===== src/rtl/csi_rx_raw8_pixel_stream.sv =====
// RAW8 pixel streamer: buffers 32-bit CSI payload words with line/frame tags and
// serialises them into a registered one-pixel-per-cycle valid/ready stream with coordinates.
module csi_rx_raw8_pixel_stream #(
    parameter int FIFO_DEPTH = 8,
    parameter int XW         = 12,
    parameter int YW         = 12
) (
    input  logic          clock,
    input  logic          reset,
    input  logic [31:0]   payload_data,
    input  logic          payload_enable,
    input  logic          in_line,
    input  logic          in_frame,
    input  logic          out_ready,
    output logic [7:0]    pix_data,
    output logic          pix_valid,
    output logic          pix_sol,
    output logic          pix_sof,
    output logic [XW-1:0] pix_x,
    output logic [YW-1:0] pix_y,
    output logic [XW+1:0] line_len,
    output logic          line_done,
    output logic          overflow
);
    localparam int AW = $clog2(FIFO_DEPTH);
    localparam logic [AW:0] FULL_CNT = (AW+1)'(FIFO_DEPTH);

    typedef struct packed {
        logic        sof;
        logic        sol;
        logic [31:0] data;
    } entry_t;

    entry_t        mem_q [FIFO_DEPTH];
    logic [AW-1:0] wr_ptr_q, wr_ptr_d, rd_ptr_q, rd_ptr_d;
    logic [AW:0]   cnt_q, cnt_d;
    logic          in_line_q, in_frame_q;
    logic          armed_q, armed_d, sol_pend_q, sol_pend_d, sof_pend_q, sof_pend_d;
    logic          overflow_q, overflow_d, line_done_q, line_done_d;
    logic [XW+1:0] line_cnt_q, line_cnt_d, line_len_q, line_len_d;
    logic          pix_valid_q, pix_valid_d, pix_sol_q, pix_sol_d, pix_sof_q, pix_sof_d;
    logic [7:0]    pix_data_q, pix_data_d;
    logic [XW-1:0] pix_x_q, pix_x_d;
    logic [YW-1:0] pix_y_q, pix_y_d;
    logic [1:0]    byte_idx_q, byte_idx_d, byte_nxt;

    logic          line_rise, line_fall, frame_rise, armed, full;
    logic          wr_req, push, pop, sol_tag, sof_tag, src_ok;
    logic [AW-1:0] next_ptr;
    entry_t        head, src;

    always_comb begin
        // NOTE: every signal gets a default before any branch so no latch is inferred.
        line_rise  = in_line && !in_line_q;
        line_fall  = !in_line && in_line_q && armed_q;
        frame_rise = in_frame && !in_frame_q;
        armed      = armed_q || line_rise;
        full       = (cnt_q == FULL_CNT);
        pop        = pix_valid_q && out_ready && (byte_idx_q == 2'd3);
        wr_req     = payload_enable && in_line && armed;
        push       = wr_req && (!full || pop);
        sol_tag    = sol_pend_q || line_rise;
        sof_tag    = sol_tag && (sof_pend_q || frame_rise);

        armed_d    = armed;
        sol_pend_d = sol_tag && !push;
        sof_pend_d = (sof_pend_q || frame_rise) && !(push && sol_tag);
        overflow_d = overflow_q || (wr_req && full && !pop);
        wr_ptr_d   = push ? wr_ptr_q + AW'(1) : wr_ptr_q;
        rd_ptr_d   = pop ? rd_ptr_q + AW'(1) : rd_ptr_q;
        cnt_d      = cnt_q;
        if (push && !pop)      cnt_d = cnt_q + (AW+1)'(1);
        else if (pop && !push) cnt_d = cnt_q - (AW+1)'(1);

        line_cnt_d  = push ? line_cnt_q + (XW+2)'(4) : line_cnt_q;
        line_len_d  = line_len_q;
        line_done_d = 1'b0;
        if (line_fall) begin
            line_len_d  = line_cnt_q;
            line_done_d = 1'b1;
            line_cnt_d  = '0;
        end

        // The head word stays in the FIFO until its last byte is handed off, so the
        // word that follows it is read one slot ahead.
        next_ptr = rd_ptr_q + AW'(1);
        head     = mem_q[rd_ptr_q];
        src      = pix_valid_q ? mem_q[next_ptr] : head;
        src_ok   = pix_valid_q ? (cnt_q > (AW+1)'(1)) : (cnt_q != '0);
        byte_nxt = byte_idx_q + 2'd1;

        pix_valid_d = pix_valid_q;
        pix_data_d  = pix_data_q;
        pix_sol_d   = pix_sol_q;
        pix_sof_d   = pix_sof_q;
        pix_x_d     = pix_x_q;
        pix_y_d     = pix_y_q;
        byte_idx_d  = byte_idx_q;
        if (!pix_valid_q || out_ready) begin
            if (pix_valid_q && byte_idx_q != 2'd3) begin
                byte_idx_d = byte_nxt;
                pix_data_d = head.data[{byte_nxt, 3'b000} +: 8];
                pix_sol_d  = 1'b0;
                pix_sof_d  = 1'b0;
                pix_x_d    = pix_x_q + XW'(1);
            end else if (src_ok) begin
                pix_valid_d = 1'b1;
                byte_idx_d  = 2'd0;
                pix_data_d  = src.data[7:0];
                pix_sol_d   = src.sol;
                pix_sof_d   = src.sof;
                pix_x_d     = src.sol ? '0 : pix_x_q + XW'(1);
                if (src.sof)      pix_y_d = '0;
                else if (src.sol) pix_y_d = pix_y_q + YW'(1);
            end else begin
                pix_valid_d = 1'b0;
                pix_sol_d   = 1'b0;
                pix_sof_d   = 1'b0;
            end
        end
    end

    // NOTE: payload storage carries no reset; the pointers and count alone define what is valid.
    always_ff @(posedge clock) begin
        if (push) mem_q[wr_ptr_q] <= entry_t'{sof: sof_tag, sol: sol_tag, data: payload_data};
    end

    always_ff @(posedge clock) begin
        // NOTE: state registers use non-blocking assignments so all of them update together.
        if (reset) begin
            wr_ptr_q    <= '0;
            rd_ptr_q    <= '0;
            cnt_q       <= '0;
            // Held high so a line or frame already in progress is not seen as a new rise.
            in_line_q   <= 1'b1;
            in_frame_q  <= 1'b1;
            armed_q     <= 1'b0;
            sol_pend_q  <= 1'b0;
            sof_pend_q  <= 1'b0;
            overflow_q  <= 1'b0;
            line_cnt_q  <= '0;
            line_len_q  <= '0;
            line_done_q <= 1'b0;
            pix_valid_q <= 1'b0;
            pix_data_q  <= '0;
            pix_sol_q   <= 1'b0;
            pix_sof_q   <= 1'b0;
            pix_x_q     <= '0;
            pix_y_q     <= '0;
            byte_idx_q  <= '0;
        end else begin
            wr_ptr_q    <= wr_ptr_d;
            rd_ptr_q    <= rd_ptr_d;
            cnt_q       <= cnt_d;
            in_line_q   <= in_line;
            in_frame_q  <= in_frame;
            armed_q     <= armed_d;
            sol_pend_q  <= sol_pend_d;
            sof_pend_q  <= sof_pend_d;
            overflow_q  <= overflow_d;
            line_cnt_q  <= line_cnt_d;
            line_len_q  <= line_len_d;
            line_done_q <= line_done_d;
            pix_valid_q <= pix_valid_d;
            pix_data_q  <= pix_data_d;
            pix_sol_q   <= pix_sol_d;
            pix_sof_q   <= pix_sof_d;
            pix_x_q     <= pix_x_d;
            pix_y_q     <= pix_y_d;
            byte_idx_q  <= byte_idx_d;
        end
    end

    assign pix_data  = pix_data_q;
    assign pix_valid = pix_valid_q;
    assign pix_sol   = pix_sol_q;
    assign pix_sof   = pix_sof_q;
    assign pix_x     = pix_x_q;
    assign pix_y     = pix_y_q;
    assign line_len  = line_len_q;
    assign line_done = line_done_q;
    assign overflow  = overflow_q;
endmodule

===== config.mk =====
export PLATFORM = asap7
export DESIGN_NAME = csi_rx_raw8_pixel_stream
export DESIGN_NICKNAME = d
export VERILOG_FILES = /design/src/rtl/csi_rx_raw8_pixel_stream.sv
export SDC_FILE = /design/constraint.sdc
export NUM_CORES = 1
export LEC_CHECK = 0
export ABC_AREA = 1
export BUFFER_PORTS_ARGS = -buffer_cell BUFx2_ASAP7_75t_R
export CAP_MARGIN = 0
export CORE_UTILIZATION = 60
export CORNER = TC
export CTS_CLUSTER_SIZE = 8
export DETAILED_ROUTE_END_ITERATION = 16
export HOLD_SLACK_MARGIN = 12.0
export PLACE_DENSITY = 0.8
export SYNTH_ARGS = -nofsm -noshare
export SYNTH_HDL_FRONTEND = slang
export SYNTH_SLANG_ARGS = --single-unit

===== constraint.sdc =====
# times in ps, capacitances in fF
create_clock -name clock -period 900 [get_ports clock]
set_input_delay 90 -clock clock [delete_from_list [all_inputs] [get_ports clock]]
set_output_delay 90 -clock clock [all_outputs]
set_load 1 [all_outputs]

* Yosys cells after proc, flatten, opt, wreduce, memory -nomap -nowiden
Memory sizes are Yosys's and may differ from the RTL's. A register that Yosys moved wholly into a read port is not among the register bits.
Index checks and enable logic that the tools add are counted.
** Word-level totals
- Flip-flop bits (word level) :: 82
- RAM bits :: 272
- Input bits :: 38
- Output and inout port bits :: 51
- Logic and storage cells :: 97
- Memories :: 1
** Cells by class
- $add $sub $neg :: 8
- Order comparisons :: 1
- Eq/ne operators :: 3
- Shift-type cells :: 1
- Multiplexer cells :: 23
- Bitwise logic cells :: 1
- Reductions and logical operators :: 40
** Memory list
- mem_q :: depth 8, width 34, rd ports 2, clocked after memory_dff 1, write ports 1, RTL line 34 : entry_t mem_q [FIFO_DEPTH];
** Operators with widths (number)
- 12-bit 2-to-1 mux :: 5
- 34-bit 2-to-1 mux :: 1
- 32-bit by 6-bit variable part select with 8-bit output :: 1
- 12-bit by 1-bit adder with 12-bit output (second input constant) :: 2
- 1-bit logical AND :: 18
- 8-bit 2-to-1 mux :: 2
- 14-bit by 3-bit adder with 14-bit output (second input constant) :: 1
- 1-bit 2-to-1 mux :: 9
- 1-bit logical NOT :: 8
- 4-bit 2-to-1 mux :: 2
- 3-bit by 1-bit adder with 3-bit output (second input constant) :: 2
- 1-bit logical OR :: 6
- 3-bit 2-to-1 mux :: 2
- 2-bit nonzero test :: 3
- 4-bit by 1-bit adder with 4-bit output (second input constant) :: 1
- 4-bit == test (second input constant) :: 1
- 4-bit by 1-bit > comparator with 1-bit output (second input constant) :: 1
- 2-bit 2-to-1 mux :: 2
- 2-bit AND reduction :: 2
- 4-bit AND reduction :: 1
- 4-bit nonzero test :: 1
- 4-bit by 1-bit subtractor with 4-bit output (second input constant) :: 1
- 2-bit by 1-bit adder with 2-bit output (second input constant) :: 1
- 2-bit == test (second input constant) :: 1
- other kinds (3) :: 3

* Depth between registers and ports, before layout
Gate-level depths: netlist (run 1).
- Depth after elaboration :: 9
- Gate-level depth with buffers :: 12
- Depth with buffers taken out :: 9

* Least setup slack after synthesis (run 1)
Ideal clock, no wire load.
- Path kind :: reg-to-reg
- Start point :: register pix_valid_q (netlist: pix_valid)
- End point :: memory mem_q[5][0] (netlist name)
- Library setup time :: 20.5 ps
- Data arrival time :: 306.5 ps
- Required time :: 879.5 ps
- Setup slack :: 573.0 ps
- Cell stages (with the launch flop) :: 13
- Path buffers :: 3
- Period minus slack after synthesis :: 327.0 ps
- Cell sequence :: DFFHQNx1 > BUFx6f > NOR2x2 > AND3x4 > INVx4 > NAND2x2 > NAND2x2 > NOR2x2 > INVx3 > BUFx12f > BUFx12f > OR3x1 > NAND2x1
** Between the ends
- Cells in the longest elaborated chain, start to end :: 6
** Ends and longest elaborated chain
- from (decl) :: RTL line 41 : logic pix_valid_q, pix_valid_d, pix_sol_q, pix_sol_d, pix_sof_q, pix_sof_d;
- from (signal assigned) :: RTL line 164 : pix_valid_q <= pix_valid_d;
- 1-bit logical AND (2 in a row) :: RTL line 59 : pop = pix_valid_q && out_ready && (byte_idx_q == 2'd3);
- 1-bit logical OR :: RTL line 61 : push = wr_req && (!full || pop);
- 1-bit logical AND :: RTL line 61
- 1-bit 2-to-1 mux :: RTL line 125 : if (push) mem_q[wr_ptr_q] <= entry_t'{sof: sof_tag, sol: sol_tag, data: payload_data};
- 1-bit 2-to-1 mux (not written as such) :: RTL line 125
- to (decl) :: RTL line 34
No other way between the ends.

* Worst setup path after layout (run 1)
- Start point :: register pix_valid_q (netlist: pix_valid)
- End point :: memory mem_q[1][29] (netlist name)
Same word-level chain as after synthesis.

==> results of run 1 <==
==> flip-flops by register name, summed over array words and instances, names as in the netlist, 2 cells and up, named ones only <==
register / cells
byte_idx_q: 2
cnt_q: 4
line_cnt_q: 12
line_len: 12
mem_q: 272
pix_data: 8
pix_x: 12
pix_y: 12
rd_ptr_q: 3
wr_ptr_q: 3
==> area by class of cell <==
class,instances,area [µm²],share of cell area [%]
inverters,268,12.0,4.00
multi-input cells,1515,152,50.9
repair buffers,115,9.75,3.26
tie cells,2,0.0875,0.0292
clock inverters,3,0.685,0.229
clock buffers,69,16.9,5.66
flip-flops and latches,353,103,34.4
well taps,158,4.61,1.54
==> worst paths after layout <==
check,slack (ps),startpoint,end
min,16,payload_data[24],mem_q[0][24]$_DFFE_PP_
max,250,pix_valid$_SDFFE_PP0P_,mem_q[1][29]$_DFFE_PP_
min reg2reg,57,line_cnt_q[6]$_SDFFE_PP0P_,line_cnt_q[6]$_SDFFE_PP0P_
max reg2reg,250,pix_valid$_SDFFE_PP0P_,mem_q[1][29]$_DFFE_PP_
==> power groups by stage <==
stage	clock, mW	combinational [mW]	sequential [mW]
2_1_floorplan	0	0.184	0.562
3_3_place_gp	0	0.212	0.565
3_5_place_dp	0	0.214	0.565
4_1_cts	0.601	0.215	0.555
5_1_grt	0.621	0.226	0.557
6_report	0.600	0.217	0.555
==> metal layers <==
metal  up-vias  wire [µm]  GRT usage (%)
M5           2        140           2.24
M3        1271       3190           28.4
M1        7532          -              -
M6           0          0              0
M4         167        732           3.28
M7           -          0              0
M2       10871       2210           30.9
==> cell usage after synthesis, drive strengths merged (6+ instances only) <==
library cell | count | area (µm²)
DFFHQN | 353 | 103
AND2 | 23 | 2.07
AO21 | 282 | 24.7
OAI22 | 11 | 1.60
AOI211 | 8 | 1.40
OAI21 | 191 | 22.3
XOR2 | 19 | 3.05
AND3 | 17 | 1.60
OA21 | 122 | 12.5
AND4 | 6 | 0.612
NOR2 | 205 | 18.2
AOI22 | 28 | 4.08
AOI21 | 128 | 14.9
AO22 | 12 | 1.57
INV | 268 | 11.9
NOR3 | 9 | 1.44
NAND3 | 25 | 4.01
OR2 | 14 | 1.22
BUF | 164 | 14.3
NAND2 | 290 | 25.7
OR3 | 115 | 10.1
==> kinds of logic after synthesis <==
| family | Yosys count | share of synthesized area [%] |
|---|---|---|
| AO/OA/AOI/OAI | 789 | 29.8 |
| AND/OR/NAND/NOR | 706 | 23.1 |
| buffers and inverters | 432 | 9.32 |
| flip-flops | 353 | 36.6 |
| XOR/XNOR | 20 | 1.14 |
| other | 1 | 0.0155 |
==> critical path, delay by kind of cell (launching register included) <==
kind	cells	cell delay (ps)
flip-flops	1	50
buffers and inverters	4	231
AND/OR/NAND/NOR	7	288
==> results.sh, run 1 <==
export IMPL_postSynthAreaPerCell_um2=0.122
export IMPL_path_clk_slew_ps=11
export IMPL_drt_pass1_iter_count=4
export IMPL_status="complete, no violations"
export IMPL_vias=19843
export IMPL_worst_pin_slew_ps=285
export IMPL_max_stage_delay_ps=99
export IMPL_yosys_warnings=1
export IMPL_hold_depth=2
export IMPL_worstPathCellList="BUFx3 -> NOR2x2 -> AND3x4 -> INVx4 -> NAND2x2 -> NAND2x2 -> NOR2x2 -> INVx3 -> BUFx6f -> OR3x1 -> NAND2x1"
export IMPL_die_x_um=23.7
export IMPL_final_max_slew_viol_count=0
export IMPL_p_sw_share_pct=26.7
export IMPL_seq_area_frac_synth_pct=36.6
export IMPL_synth_cell_type_count=40
export IMPL_detailedPlace_worstSlack_ps=292
export IMPL_p_per_area_nw_per_um2=4580
export IMPL_drive_gt1_share_pct=17.1
export IMPL_routabilityCongestion=0.589
export IMPL_clk_latency_ps=102
export IMPL_row_count=79
export IMPL_dp_hpwl_um=3840
export IMPL_finalWorstSetupSlack_ps=250
export IMPL_cts_hold_buf=4
export IMPL_worstRegToRegCells=11
export IMPL_p_clk_share_pct=43.7
export IMPL_clockRootBuffer="BUFx8"
export IMPL_finalPower_mw=1.37
export IMPL_grt_pass1_wl_um=9650
export IMPL_required_ps=988
export IMPL_synthFlopType="DFFHQNx1"
export IMPL_cts_resized=0
export IMPL_first_iter_violations=422
export IMPL_final_common_cell="DFFHQNx1"
export IMPL_coreArea_um2=461
export IMPL_cts_tree="built"
export IMPL_fin_crit_sh_pct=72.3
export IMPL_end_kind="register"
export IMPL_async_reset_ff_share_pct=0
export IMPL_drc_errors=0
export IMPL_io_pins=89
export IMPL_whs_ps=16.3
export IMPL_critPathLaunchType="register"
export IMPL_final_area_um2=299
export IMPL_start_util_pct=61.1
export IMPL_seq_power_share_pct=40.4
export IMPL_clock_sinks=353
export IMPL_rsz0062_at_grt="false"
export IMPL_final_cell_mix="DFFHQNx1 (350), NAND2x1 (284), AO21x1 (282), INVx1 (257), NOR2x1 (200)"
export IMPL_wl_per_cell_um=2.52
export IMPL_ir_drop_v=0.00292
export IMPL_cts_htree_levels=2
export IMPL_stdcell_count=2483
export IMPL_worst_path_max_fanout=66
export IMPL_grt_max_degree=172
export IMPL_dp_cells=2402
export IMPL_fmax_mhz=1540
export IMPL_finalSetupViolCount=0
export IMPL_cts_buffers=50
export IMPL_clock_skew_ps=11.5
export IMPL_via_per_inst=7.99
export IMPL_synth_seq_cells=353
export IMPL_internal_power_mw=1.01
export IMPL_hold_path_class="in2reg"
export IMPL_cp_arrival_ps=739
export IMPL_dieArea_um2=560
export IMPL_wl_um=6260
export IMPL_grt_pass1_vias=18201
export IMPL_fin_util_pct=65.0
export IMPL_port_buffers=86
export IMPL_n_fill_cell=2383
export IMPL_ctsLongestPathBuffers=3
export IMPL_place_area_um2=280
export IMPL_slew_headroom_pct=11.0
export IMPL_switching_power_mw=0.366
export IMPL_diodes=0
export IMPL_fin_tns_setup_ps=0
export IMPL_period_minus_slack_ps=650
export IMPL_syn_cell_area_um2=282
export IMPL_syn_to_final_growth_pct=6.33
export IMPL_grtUsageTotal_pct=13.4
export IMPL_postCtsSetupBuffers=0
export IMPL_syn_inst=2301
export IMPL_finalHoldViolCount=0
export IMPL_die_y_um=23.7
export IMPL_critPathKind="reg2reg"
export IMPL_drv_cap=0
export IMPL_nets=2343
export IMPL_power_leakage_nw=295
export IMPL_p_comb_share_pct=15.8
export IMPL_crit_slowest_cell="INVx3"
export IMPL_grt_overflow=0
export IMPL_ant_nets=0
No activity file was read; power rests on OpenSTA's default activity.
==> inputs of run 2 (changes only) <==
--- a/config.mk
+++ b/config.mk
@@ -5,15 +5,15 @@
 export SDC_FILE = /design/constraint.sdc
 export NUM_CORES = 1
 export LEC_CHECK = 0
-export ABC_AREA = 1
+export ABC_AREA = 0
 export BUFFER_PORTS_ARGS = -buffer_cell BUFx2_ASAP7_75t_R
 export CAP_MARGIN = 0
-export CORE_UTILIZATION = 60
+export CORE_UTILIZATION = 56
 export CORNER = TC
 export CTS_CLUSTER_SIZE = 8
 export DETAILED_ROUTE_END_ITERATION = 16
 export HOLD_SLACK_MARGIN = 12.0
-export PLACE_DENSITY = 0.8
+export PLACE_DENSITY = 0.79
 export SYNTH_ARGS = -nofsm -noshare
 export SYNTH_HDL_FRONTEND = slang
 export SYNTH_SLANG_ARGS = --single-unit
==> constraint.sdc (replaced) <==
# times in ps, capacitances in fF
create_clock -name clock -period 576 [get_ports clock]
set_input_delay 57.6 -clock clock [delete_from_list [all_inputs] [get_ports clock]]
set_output_delay 57.6 -clock clock [all_outputs]
set_load 1 [all_outputs]
==> results.sh, run 2 <==
export IMPL_status="complete, no violations"
export IMPL_end_kind="register"
export IMPL_start_util_pct=56.5
export IMPL_clock_skew_ps=8.72
export IMPL_port_buffers=86
export IMPL_finalHoldViolCount=0
export IMPL_final_area_um2=264
export IMPL_row_count=77
export IMPL_wl_per_cell_um=2.27
export IMPL_routabilityCongestion=0.560
export IMPL_die_y_um=22.9
export IMPL_nets=2108
export IMPL_cts_tree="built"
export IMPL_async_reset_ff_share_pct=0
export IMPL_drc_errors=0
export IMPL_crit_slowest_cell="DFFHQNx3"
export IMPL_largest_reg_flops=272
export IMPL_place_area_um2=248
export IMPL_p_sw_share_pct=23.7
export IMPL_synth_most_common_cell="DFFHQNx1"
export IMPL_grt_pass1_wl_um=7960
export IMPL_period_minus_slack_ps=446
export IMPL_critPathLaunchType="register"
export IMPL_synth_commonest_cells="DFFHQNx1 (353), AO21x1 (325), NOR2x1 (230)"
export IMPL_switching_power_mw=0.384
export IMPL_cp_common_cell="NAND2x1"
export IMPL_fin_util_pct=60.9
export IMPL_cts_buffers=50
export IMPL_ctsLongestPathBuffers=3
export IMPL_yosysTopAreaCell="DFFHQNx1"
export IMPL_critPathKind="reg2reg"
export IMPL_yosys_warnings=1
export IMPL_p_comb_share_pct=13.7
export IMPL_vias=17280
export IMPL_dieArea_um2=526
export IMPL_ir_drop_v=0.00264
export IMPL_p_clk_share_pct=34.2
export IMPL_postSynthAreaPerCell_um2=0.125
export IMPL_grtUsageTotal_pct=11.4
export IMPL_p_per_area_nw_per_um2=6140
export IMPL_cp_num_buf_inv=1
export IMPL_worst_pin_slew_ps=236
export IMPL_synth_top_cells_by_area="DFFHQNx1 (42%), AO21x1 (12%), NOR2x1 (8.2%), OA211x2 (6.6%), NAND2x1 (5.5%)"
export IMPL_wl_um=5070
export IMPL_worstPathCellList="INVx2 -> NAND2x1 -> OA211x2 -> OR4x1 -> AO21x1 -> NAND2x1 -> AND3x1"
export IMPL_coreArea_um2=434
export IMPL_seq_power_share_pct=52.2
export IMPL_clock_sinks=353
export IMPL_drive_gt1_share_pct=28.0
export IMPL_final_cell_mix="DFFHQNx1 (349), AO21x1 (325), NOR2x1 (230), BUFx2 (195), INVx1 (159)"
export IMPL_die_x_um=22.9
export IMPL_rsz0062_at_grt="false"
export IMPL_regMostFlops="mem_q"
export IMPL_drt_pass1_iter_count=4
export IMPL_worst_path_max_fanout=33
export IMPL_finalPower_mw=1.62
export IMPL_hold_path_class="in2reg"
export IMPL_fin_crit_sh_pct=77.4
export IMPL_syn_inst=1955
export IMPL_critPathTopFamily="simple AND/OR/NAND/NOR gates"
export IMPL_grt_max_degree=144
export IMPL_final_common_cell="DFFHQNx1"
export IMPL_max_stage_delay_ps=113
export IMPL_drv_cap=0
export IMPL_clk_latency_ps=106
export IMPL_r2r_setup_slack_ps=130
export IMPL_synth_seq_cells=353
export IMPL_io_pins=89
export IMPL_ant_nets=0
export IMPL_fin_tns_setup_ps=0
export IMPL_synth_top_area_share_pct=42.0
export IMPL_stdcell_count=2236
export IMPL_diodes=0
export IMPL_fmax_mhz=2240
export IMPL_synth_cell_type_count=34
export IMPL_grt_pass1_vias=15865
export IMPL_first_iter_violations=443
export IMPL_finalSetupViolCount=0
export IMPL_seq_area_frac_synth_pct=42.0
export IMPL_syn_cell_area_um2=245
export IMPL_internal_power_mw=1.24
export IMPL_cts_resized=0
export IMPL_cp_arrival_ps=538
export IMPL_final_max_slew_viol_count=0
export IMPL_synthFlopType="DFFHQNx1"
export IMPL_via_per_inst=7.73
export IMPL_dp_cells=2073
export IMPL_grt_overflow=0
export IMPL_cts_htree_levels=2
export IMPL_required_ps=668
export IMPL_path_clk_slew_ps=14
export IMPL_clockRootBuffer="BUFx4"
export IMPL_dp_hpwl_um=3050
export IMPL_slew_headroom_pct=26.2
export IMPL_power_leakage_nw=255
export IMPL_syn_to_final_growth_pct=7.81
==> run 2: cell families after synthesis <==
family,count (synthesis),synth area share (%)
other,1,0.0178
flip-flops,353,42.0
AND/OR/NAND/NOR,698,25.3
XOR/XNOR,13,0.856
AO/OA/AOI/OAI,581,24.4
buffers and inverters,309,7.46
==> run 2: worst min-delay path, stage by stage <==
cell and delay (ps):
BUFx2 15, BUFx2 18, BUFx2 25, AO21x1 23
==> run 2: worst paths after layout <==
kind | startpoint | to | cells past startpoint
setup / recovery | register | pix_y[1]$_SDFFE_PP0P_ | 7
hold / removal | payload_data[9] | mem_q[4][9]$_DFFE_PP_ | 4
setup reg to reg | register | pix_y[1]$_SDFFE_PP0P_ | 7
hold reg to reg | line_len[3]$_SDFFE_PP0P_ | line_len[3]$_SDFFE_PP0P_ | 1
==> run 2: stage by stage <==
stage	hold slack, ps	setup slack, ps
after global routing	12.0	121
after global placement	52.4	139
after detailed placement	52.9	134
after floorplan	50.9	230
after CTS	13.4	135
final	19.4	130
==> run 2: cell type report <==
cell class              instances  area [µm²]
clock buffers                  61        9.29
clock inverters                 3       0.292
fillers                      2185         170
inverters                     162        7.14
multi-input cells            1292         124
flip-flops and latches        353         103
well taps                     154        4.49
tie cells                       2      0.0875
repair buffers                209        16.1
==> run 2: repair_timing <==
item,in CTS,in global routing
setup buffers,0,0
hold buffers,89,10
endpoints found under the hold margin,268,32
==> run 2: power groups by stage <==
stage          clock network, mW  logic, mW  registers (mW)
2_1_floorplan                  0      0.182           0.864
3_3_place_gp                   0      0.206           0.867
3_5_place_dp                   0      0.209           0.868
6_report                   0.555      0.222           0.847
5_1_grt                    0.585      0.233           0.849
4_1_cts                    0.558      0.220           0.847
==> run 2: layer usage <==
metal,up-vias,wire [µm],part of all wire (%),track usage (%)
M7,-,0,0,0
M1,6810,-,-,-
M4,135,561,11,2.66
M2,9330,1900,37,26.8
M6,0,0,0,0
M5,0,123,2.4,2.44
M3,1005,2490,49,23.6
==> inputs of run 3 (changes only) <==
--- a/config.mk
+++ b/config.mk
@@ -8,12 +8,12 @@
 export ABC_AREA = 0
 export BUFFER_PORTS_ARGS = -buffer_cell BUFx2_ASAP7_75t_R
 export CAP_MARGIN = 0
-export CORE_UTILIZATION = 56
+export CORE_UTILIZATION = 60
 export CORNER = TC
 export CTS_CLUSTER_SIZE = 8
 export DETAILED_ROUTE_END_ITERATION = 16
 export HOLD_SLACK_MARGIN = 12.0
-export PLACE_DENSITY = 0.79
+export PLACE_DENSITY = 0.8
 export SYNTH_ARGS = -nofsm -noshare
 export SYNTH_HDL_FRONTEND = slang
 export SYNTH_SLANG_ARGS = --single-unit
==> constraint.sdc (replaced) <==
# times in ps, capacitances in fF
create_clock -name clock -period 440 [get_ports clock]
set_input_delay 44 -clock clock [delete_from_list [all_inputs] [get_ports clock]]
set_output_delay 44 -clock clock [all_outputs]
set_load 1 [all_outputs]
==> results.sh, run 3 (synthesis gave the netlist of run 2 again) <==
export IMPL_status="complete, no violations"
export IMPL_largest_reg_flops=272
export IMPL_p_clk_share_pct=35.2
export IMPL_routabilityCongestion=0.592
export IMPL_diodes=0
export IMPL_die_y_um=22.2
export IMPL_p_per_area_nw_per_um2=8100
export IMPL_final_common_cell="DFFHQNx1"
export IMPL_grt_pass1_vias=16127
export IMPL_fmax_mhz=2470
export IMPL_cts_tree="built"
export IMPL_postCtsSetupBuffers=0
export IMPL_internal_power_mw=1.68
export IMPL_critPathKind="reg2reg"
export IMPL_regMostFlops="mem_q"
export IMPL_p_comb_share_pct=13.9
export IMPL_seq_power_share_pct=50.9
export IMPL_clockRootBuffer="BUFx4"
export IMPL_rsz0062_at_grt="false"
export IMPL_fin_crit_sh_pct=92.1
export IMPL_die_x_um=22.2
export IMPL_cts_hold_buf=144
export IMPL_end_kind="register"
export IMPL_syn_to_final_growth_pct=9.88
export IMPL_power_leakage_nw=264
export IMPL_via_per_inst=7.71
export IMPL_vias=17639
export IMPL_grt_pass1_wl_um=7970
export IMPL_cts_buffers=50
export IMPL_finalHoldViolCount=0
export IMPL_ir_drop_v=0.00293
export IMPL_ant_nets=0
export IMPL_r2r_setup_slack_ps=35
export IMPL_dieArea_um2=494
export IMPL_nets=2166
export IMPL_final_cell_mix="DFFHQNx1 (349), AO21x1 (325), BUFx2 (241), NOR2x1 (230), INVx1 (159)"
export IMPL_p_sw_share_pct=23.2
export IMPL_period_minus_slack_ps=405
export IMPL_cts_htree_levels=2
export IMPL_fin_tns_setup_ps=0
export IMPL_required_ps=538
export IMPL_drt_pass1_iter_count=4
export IMPL_wl_per_cell_um=2.22
export IMPL_drive_gt1_share_pct=30.0
export IMPL_ctsLongestPathBuffers=3
export IMPL_start_util_pct=61.0
export IMPL_final_area_um2=270
export IMPL_finalSetupViolCount=0
export IMPL_slew_headroom_pct=29.9
export IMPL_cts_resized=0
export IMPL_grt_overflow=0
export IMPL_clock_skew_ps=7.44
export IMPL_final_max_slew_viol_count=0
export IMPL_coreArea_um2=402
export IMPL_first_iter_violations=384
export IMPL_clock_sinks=353
export IMPL_io_pins=89
export IMPL_grt_max_degree=109
export IMPL_drc_errors=0
export IMPL_dp_cells=2079
export IMPL_row_count=74
export IMPL_stdcell_count=2288
export IMPL_place_area_um2=249
export IMPL_dp_hpwl_um=3110
export IMPL_finalPower_mw=2.18
export IMPL_worst_pin_slew_ps=224
export IMPL_port_buffers=86
export IMPL_worst_path_max_fanout=58
export IMPL_clk_latency_ps=106
export IMPL_hold_path_class="in2reg"
export IMPL_cp_arrival_ps=504
export IMPL_switching_power_mw=0.506
export IMPL_grtUsageTotal_pct=12.4
export IMPL_wl_um=5070
export IMPL_drv_cap=0
export IMPL_path_clk_slew_ps=14
export IMPL_critPathLaunchType="register"
## run 3: critical path, cell delays in order (launching register included)
cell	delay (ps)
DFFHQNx1	77
OR4x1	50
AO221x1	61
NOR2x1	35
AND3x1	36
BUFx6f	48
NOR2x1	23
AO21x1	25
BUFx2	19
## run 3: power groups by stage
stage | sequential, mW | combinational [mW] | clock, mW
after CTS | 1.11 | 0.302 | 0.773
after floorplan | 1.13 | 0.238 | 0
after global routing | 1.11 | 0.319 | 0.806
after global placement | 1.14 | 0.273 | 0
final | 1.11 | 0.303 | 0.769
after detailed placement | 1.14 | 0.275 | 0
## run 3: stage by stage
stage                     hold slack [ps]  utilization (%)  setup WS [ps]
after floorplan                      50.9                -           93.6
after global placement               52.3             61.8           53.8
after detailed placement             52.6             61.8           45.9
after CTS                            13.2             67.0           40.4
after global routing                 13.4             67.0           21.4
final                                20.8             67.0           34.8
## run 3: final cells by class
cell class | count | area, µm²
well taps | 148 | 4.32
multi-input cells | 1292 | 124
inverters | 162 | 7.14
repair buffers | 267 | 20.7
clock inverters | 1 | 0.102
flip-flops and latches | 353 | 103
fillers | 2090 | 133
clock buffers | 63 | 10.2
tie cells | 2 | 0.0875
## run 3: worst paths after layout
path	startpoint	to	depth (start not counted)
min reg2reg	line_cnt_q[13]$_SDFFE_PP0P_	line_len[13]$_SDFFE_PP0P_	1
max reg2reg	pix_valid$_SDFFE_PP0P_	mem_q[1][11]$_DFFE_PP_	8
max	pix_valid$_SDFFE_PP0P_	mem_q[1][11]$_DFFE_PP_	8
min	payload_data[12]	mem_q[6][12]$_DFFE_PP_	5
## run 3: routing by layer
layer,vias to the layer above,GRT usage [%],part of all wire [%],wire length (µm)
M7,-,0,0,0
M6,0,0,0,0
M5,0,2.69,2.7,136
M4,140,2.54,11,577
M3,1106,26.3,50,2520
M2,9467,28.6,36,1830
M1,6926,-,-,-
